===== src/rtl/uart_rx_fifo.sv =====
// Receive FIFO behind the UART receiver: synchronises RxDone, pushes one byte per frame, drains via RdEn.
// Define UART_RX_FIFO_FWFT_EN for first-word fall-through reads; the default is a registered read.
module uart_rx_fifo #(
  parameter int DEPTH_LOG2 = 4
) (
  input  logic                  Clk,
  input  logic                  Rst_n,
  input  logic [7:0]            RxData,
  input  logic                  RxDone,
  input  logic                  RdEn,
  input  logic                  OvrClr,
  output logic [7:0]            RdData,
  output logic                  RdValid,
  output logic                  Empty,
  output logic                  Full,
  output logic [DEPTH_LOG2:0]   Count,
  output logic                  Overrun
);

  localparam int                     DEPTH      = 1 << DEPTH_LOG2;
  localparam logic [DEPTH_LOG2:0]    COUNT_FULL = (DEPTH_LOG2+1)'(DEPTH);
  localparam logic [DEPTH_LOG2:0]    COUNT_ONE  = (DEPTH_LOG2+1)'(1);
  localparam logic [DEPTH_LOG2-1:0]  PTR_ONE    = DEPTH_LOG2'(1);

  logic                    s1_q, s1_d;
  logic                    s2_q, s2_d;
  logic                    s3_q, s3_d;
  logic [DEPTH_LOG2-1:0]   wr_ptr_q, wr_ptr_d;
  logic [DEPTH_LOG2-1:0]   rd_ptr_q, rd_ptr_d;
  logic [DEPTH_LOG2:0]     count_q, count_d;
  logic                    overrun_q, overrun_d;
  logic [7:0]              mem_q [DEPTH];

  logic                    push;
  logic                    push_ok;
  logic                    pop;

  assign Empty   = (count_q == '0);
  assign Full    = (count_q == COUNT_FULL);
  assign Count   = count_q;
  assign Overrun = overrun_q;

  always_comb begin
    s1_d      = RxDone;
    s2_d      = s1_q;
    s3_d      = s2_q;
    push      = s2_q & ~s3_q;
    pop       = RdEn & ~Empty;
    // A push into a full FIFO only fits if the same cycle frees a slot.
    push_ok   = push & (~Full | pop);
    wr_ptr_d  = wr_ptr_q;
    rd_ptr_d  = rd_ptr_q;
    count_d   = count_q;
    overrun_d = overrun_q;
    if (push_ok) wr_ptr_d = wr_ptr_q + PTR_ONE;
    if (pop)     rd_ptr_d = rd_ptr_q + PTR_ONE;
    case ({push_ok, pop})
      2'b10:   count_d = count_q + COUNT_ONE;
      2'b01:   count_d = count_q - COUNT_ONE;
      default: count_d = count_q;
    endcase
    if (OvrClr)                overrun_d = 1'b0;
    if (push & Full & ~pop)    overrun_d = 1'b1;
  end

  always_ff @(posedge Clk or negedge Rst_n) begin
    if (!Rst_n) begin
      s1_q      <= 1'b0;
      s2_q      <= 1'b0;
      s3_q      <= 1'b0;
      wr_ptr_q  <= '0;
      rd_ptr_q  <= '0;
      count_q   <= '0;
      overrun_q <= 1'b0;
    end else begin
      s1_q      <= s1_d;
      s2_q      <= s2_d;
      s3_q      <= s3_d;
      wr_ptr_q  <= wr_ptr_d;
      rd_ptr_q  <= rd_ptr_d;
      count_q   <= count_d;
      overrun_q <= overrun_d;
    end
  end

  // Storage is deliberately left out of reset.
  always_ff @(posedge Clk) begin
    if (push_ok) mem_q[wr_ptr_q] <= RxData;
  end

`ifdef UART_RX_FIFO_FWFT_EN
  assign RdData  = Empty ? 8'h00 : mem_q[rd_ptr_q];
  assign RdValid = ~Empty;
`else
  logic [7:0] rd_data_q, rd_data_d;
  logic       rd_valid_q, rd_valid_d;

  always_comb begin
    rd_data_d  = rd_data_q;
    rd_valid_d = pop;
    if (pop) rd_data_d = mem_q[rd_ptr_q];
  end

  always_ff @(posedge Clk or negedge Rst_n) begin
    if (!Rst_n) begin
      rd_data_q  <= 8'h00;
      rd_valid_q <= 1'b0;
    end else begin
      rd_data_q  <= rd_data_d;
      rd_valid_q <= rd_valid_d;
    end
  end

  assign RdData  = rd_data_q;
  assign RdValid = rd_valid_q;
`endif

endmodule

===== config.mk =====
export PLATFORM = asap7
export DESIGN_NAME = uart_rx_fifo
export DESIGN_NICKNAME = d
export VERILOG_FILES = /design/src/rtl/uart_rx_fifo.sv
export SDC_FILE = /design/constraint.sdc
export NUM_CORES = 1
export LEC_CHECK = 0
export BUFFER_PORTS_ARGS = -buffer_cell BUFx2_ASAP7_75t_R
export CORE_ASPECT_RATIO = 0.7
export CORE_UTILIZATION = 66
export CORNER = WC
export CTS_CLUSTER_DIAMETER = 10
export DETAILED_ROUTE_END_ITERATION = 16
export HOLD_SLACK_MARGIN = 8.0
export PLACE_DENSITY = 0.86
export SLEW_MARGIN = 20
export SYNTH_ARGS = -nofsm -noshare
export SYNTH_HDL_FRONTEND = slang
export SYNTH_SLANG_ARGS = --single-unit
export TNS_END_PERCENT = 1

===== constraint.sdc =====
# times in ps, capacitances in fF
create_clock -name Clk -period 1000 [get_ports Clk]
set_input_delay 200 -clock Clk [delete_from_list [all_inputs] [get_ports Clk]]
set_output_delay 200 -clock Clk [all_outputs]
set_load 0.5 [all_outputs]

# Word level (Yosys, flattened, before mapping)

Memories as Yosys holds them, arrays and structs flattened. A register that Yosys moved wholly into a read port is not among the register bits.
Cells that the tools add are included.

Add/subtract/negate cells: 4
Equal/unequal tests: 3
Multiplexer cells: 5
Bitwise logic cells: 10
Reductions and logical operators: 4

Operators with widths:

| operator              | number |
|---|---|
| $pmux W5 S2           | 1 |
| $add A4 B1 Y4 const B | 2 |
| $add A5 B1 Y5 const B | 1 |
| $and A1 B1 Y1         | 5 |
| $eq A5 B5 Y1 const B  | 1 |
| $logic_not A5 Y1      | 1 |
| $sub A5 B1 Y5 const B | 1 |
| $mux W1               | 4 |
| $not A1 Y1            | 4 |
| $reduce_bool A2 Y1    | 2 |
| $eq A2 B1 Y1 const B  | 1 |
| $eq A2 B2 Y1 const B  | 1 |
| $logic_not A1 Y1      | 1 |
| $or A1 B1 Y1          | 1 |

Flip-flop bits (word level): 18
Memory bits (writable): 128
Logic and storage cells: 35
Memories: 1

Memory list:

| name  | depth | width | read ports | clocked after memory_dff | write ports | line | source |
|---|---|---|---|---|---|---|---|
| mem_q | 16    | 8     | 1          | 1                        | 1           | 32   | `logic [7:0] mem_q [DEPTH];` |

# Logic depth before layout (Yosys ltp)

Depth after elaboration: 7
Mapped depth: 10
Gate-level depth less buffers: 9

# Worst setup path after synthesis

Ideal clock, no wire load.

Path kind: input to register
Start point: input RdEn
End point: register count_q[3], in the netlist Count[3]
Library setup time: 34.6 ps
Arrival: 542.8 ps
Data required time: 965.4 ps
Path slack: 422.6 ps
Cell stages on the path: 10
Path buffers: 1
Path through: INVx1 > AOI211x1 > BUFx2 > FAx1 > INVx1 > FAx1 > INVx1 > AND3x1 > AO32x1 > XNOR2x2

Word-level cells in the longest chain between the ends: 5
Elaborated cells between the ends (all ways): 7

RTL lines:

| what                                                     | line | source |
|---|---|---|
| start, declared                                          | 10   | `input logic RdEn,` |
| $and A1 B1 Y1 (*)                                        | 48   | `pop = RdEn & ~Empty;` |
| $or A1 B1 Y1                                             | 50   | `push_ok = push & (~Full \| pop);` |
| $and A1 B1 Y1                                            | 50   |  |
| $eq A2 B1 Y1 / $eq A2 B2 Y1 (equally long branches)      | 57   | `case ({push_ok, pop})` |
| $pmux W5 S2 / $reduce_bool A2 Y1 (equally long branches) | --   |  |
| end signal, assigned                                     | 81   | `count_q <= count_d;` |
| end, declared                                            | 30   | `logic [DEPTH_LOG2:0] count_q, count_d;` |

Every way passes the cells marked *; elsewhere a longest branch is shown, timed or not.
A chain may end at the register's enable or synchronous reset.

# Worst setup path in the final report

Start point: register count_q[4], in the netlist Count[4]
End point: register count_q[3], in the netlist Count[3]

Word-level cells in the longest chain between the ends: 7
Elaborated cells between the ends (all ways): 11

RTL lines:

| what                                                     | line | source |
|---|---|---|
| $logic_not A5 Y1                                         | 38   | `assign Empty = (count_q == '0);` |
| $not A1 Y1                                               | 48   |  |
| $and A1 B1 Y1                                            | 48   |  |
| $or A1 B1 Y1                                             | 50   |  |
| $and A1 B1 Y1                                            | 50   |  |
| $eq A2 B1 Y1 / $eq A2 B2 Y1 (equally long branches)      | 57   |  |
| $pmux W5 S2 / $reduce_bool A2 Y1 (equally long branches) | --   |  |

Parallel ways exist; a longest one is shown, timed or not.

==> results.md <==
* Status: finished, final reports clean
* CP arrival at 717 ps
* Syn Area/Cell at 0.129 um2
* H-tree lvl count at 4
* Pin count of the biggest net entering global routing at 136
* Share of cells above drive strength 1 at 19.7%
* CP Data Required Time at 1093 ps
* Drt initial violations at 266
* TritonCTS clock tree: done
* Die span in x at 17.6 um
* RSZ-0062 raised after global routing: false
* CP max FO at 8
* # diodes at 0
* CP endpoint kind: flip-flop
* M4 wire length at 373 um
* CP Cell Sequence: AND5x2 -> AOI211x1 -> FAx1 -> INVx1 -> FAx1 -> INVx1 -> AND3x1 -> AO32x1 -> XNOR2x2
* Detailed Routing Iterations Pass 1 at 4
* WHS at 69.2 ps
* FILL cells at 770
* DRT antenna net count at 0
* Final hold vios at 0
* Setup violators final at 0
* PnR worst setup slack at 376 ps
* Yosys top cell by area: DFFHQNx1
* # port buffers at 29
* CTS max path bufs at 2
* Routed Wire Length at 2420 um
* Crit path kind: reg -> reg
* Clock sink count at 154
* Post-Layout Cell Count at 960
* Max stage delay on crit path at 132 ps
* Crit-path slowest cell: DFFASRHQNx1
* Post-synth cell types at 29
* Clk pin slew, worst setup/hold paths at 25 ps
* Top cell type's share of synthesized area at 33.2%
* Max-Cap Viols at 0
* Clock skew at 8.45 ps
* Setup TNS at 0 ps
* NumNets Final at 882
* Max-slew violations at 0
* DRC viols at 0
* Hold Path Class: reg -> reg
* Tot Pwr at 0.767 mW
* Synthesized area at 112 um2
* Initial Utilization at 66.9%
* Post-synthesis sequential area ratio at 42.0%
* Layout Utilization at 70.8%
* Drt wl/cell at 2.52 um
* First-pass GRT wire length at 3800 um
* Top cells by area, synth: DFFHQNx1 33%, AO21x1 13%, AND4x1 12%
* Row count at 40
* CTS root buf: BUFx4
* Die footprint at 227 um2
* Post-placement cell area at 112 um2
* Slew at the pin with the worst max-slew slack at 247 ps
* Setup Buffers After CTS at 0
* Worst slew margin at 22.7%
* Warnings from Yosys at 1
* CTS Hold Bufs at 0
* Worst vdd ir at 4.10 mV
* Final Instance Area at 119 um2
* Die H at 12.9 um
* M2 Routed Length at 835 um
* FMAX at 1600 MHz
* Cts bufs inserted at 17
* Worst r2r src: Count[4]$_DFFE_PN0P_
* M3 WL at 1170 um
* HPWL Detailed at 1530 um
* GRT Resource Usage Total at 13.2%
* Pre-CTS setup slack at 330 ps
* Post-synthesis cell count at 872
* Vias at 8071
* Vias in the first global route at 7363
* Placed insts at 924
* IO Count at 30
* CP startpoint: Count[4]$_DFFE_PN0P_
* Clock latency on the worst-skew pair at 127 ps
* Core Box Area at 168 um2
* Via density at 8.41
* Final GP Congestion at 0.581
* PwrDens at 6450 nW/um2
* #FFs+latches synth at 154
* Period utilisation layout at 62.4%
* P&R area growth vs syn at 5.88%
* P_leak at 1290 nW
* Post-CTS Resized at 0
* Period minus WS final at 624 ps
* Startpoint Class: flip-flop
* Hold Startpoint: s1_q$_DFF_PN0_
* Grt ovf at 0
final cells by class:
| class | count | area, um2 | share of cell area (%) |
|---|---|---|---|
| clock buffers | 26 | 5.51 | 4.63 |
| clock inverters | 6 | 0.467 | 0.392 |
| inverters | 129 | 5.67 | 4.77 |
| multi-input cells | 500 | 53.0 | 44.6 |
| flip-flops and latches | 154 | 47.2 | 39.7 |
| well taps | 80 | 2.33 | 1.96 |
| tie cells | 26 | 1.14 | 0.956 |
| repair buffers | 39 | 3.66 | 3.08 |
report_power, final:
group | total [mW] | internal (mW) | switching, mW | leakage (nW)
clock | 0.148 | 0.0925 | 0.0553 | 122
sequential | 0.306 | 0.259 | 0.0468 | 439
combinational | 0.313 | 0.144 | 0.168 | 728
total | 0.767 | 0.496 | 0.270 | 1290
worst paths after layout:
| path | end | slack, ps | depth (start not counted) |
|---|---|---|---|
| max | Count[3]$_DFFE_PN0P_ | 376 | 9 |
| min | s2_q$_DFF_PN0_ | 69 | 1 |
| max reg2reg | Count[3]$_DFFE_PN0P_ | 376 | 9 |
| min reg2reg | s2_q$_DFF_PN0_ | 69 | 1 |
| max in group asynchronous | wr_ptr_q[0]$_DFFE_PN0P_ | 841 | 1 |
| min in group asynchronous | RdValid$_DFF_PN0_ | 108 | 1 |
cell families after synthesis:
group                    after synthesis  share of synthesized area, %
flip-flops                           154                          42.0
XOR/XNOR                               8                          1.14
adder cells (fa/ha/maj)                2                         0.363
buffers and inverters                217                          10.8
AO/OA/AOI/OAI                        247                          24.6
other                                  1                        0.0389
AND/OR/NAND/NOR                      243                          21.1
cells in the mapped netlist:
master and instances:
AND2x2 74, AND3x1 4, AND4x1 130, AND4x2 1, AND5x2 1, AO211x2 1
AO21x1 162, AO222x2 8, AO32x1 1, AO33x2 1, AOI211x1 7, AOI21x1 35
AOI221x1 29, BUFx2 83, BUFx3 5, DFFASRHQNx1 26, DFFHQNx1 128, FAx1 2
INVx1 129, NAND2x1 4, NOR2x1 6, OA211x2 3, OR2x2 4, OR3x1 4
OR4x1 9, OR5x1 6, TIEHIx1 1, XNOR2x2 7, XOR2x2 1
registers in the layout, indices dropped and copies added (netlist names):
signal / cells
s1_q: 1
Overrun: 1
s3_q: 1
wr_ptr_q: 4
Count: 5
RdValid: 1
mem_q: 128
RdData: 8
s2_q: 1
rd_ptr_q: 4
cells in the final DEF (no fill, tap or decap), types with 2 or more instances in the layout:
cell,netlist,routed
BUFx16f,0,2
INVx3,0,6
NOR2x1,6,6
XNOR2x2,7,7
AND3x1,4,4
AOI21x1,35,35
DFFASRHQNx1,26,26
OR5x1,6,6
NAND2x1,4,4
BUFx24,0,2
AOI211x1,7,7
FAx1,2,2
OR4x1,9,9
AND4x1,130,130
AO222x2,8,8
OA211x2,3,3
OR3x1,4,4
TIEHIx1,1,26
DFFHQNx1,128,128
OR2x2,4,4
BUFx10,0,21
AND2x2,74,74
AOI221x1,29,29
AO21x1,162,162
BUFx2,83,32
INVx1,129,128
BUFx6f,0,3
routing by layer:
layer	vias up	global-route usage, %	share of wire, %
M1	3023	-	-
M2	4338	31.0	34
M6	0	0	0
M5	0	2.48	1.6
M7	-	0	0
M3	657	25.8	48
M4	53	5.47	15
critical path, delay by kind of cell (launching register included):
family | cells | cell delay [ps]
DFF | 1 | 132
AOI/OAI and AO/OA | 2 | 132
adders and majority gates | 2 | 117
and+or+nand+nor | 2 | 98
buffers and inverters | 2 | 71
xor gates and xnor gates | 1 | 37
(Power assumes the default switching activity.)
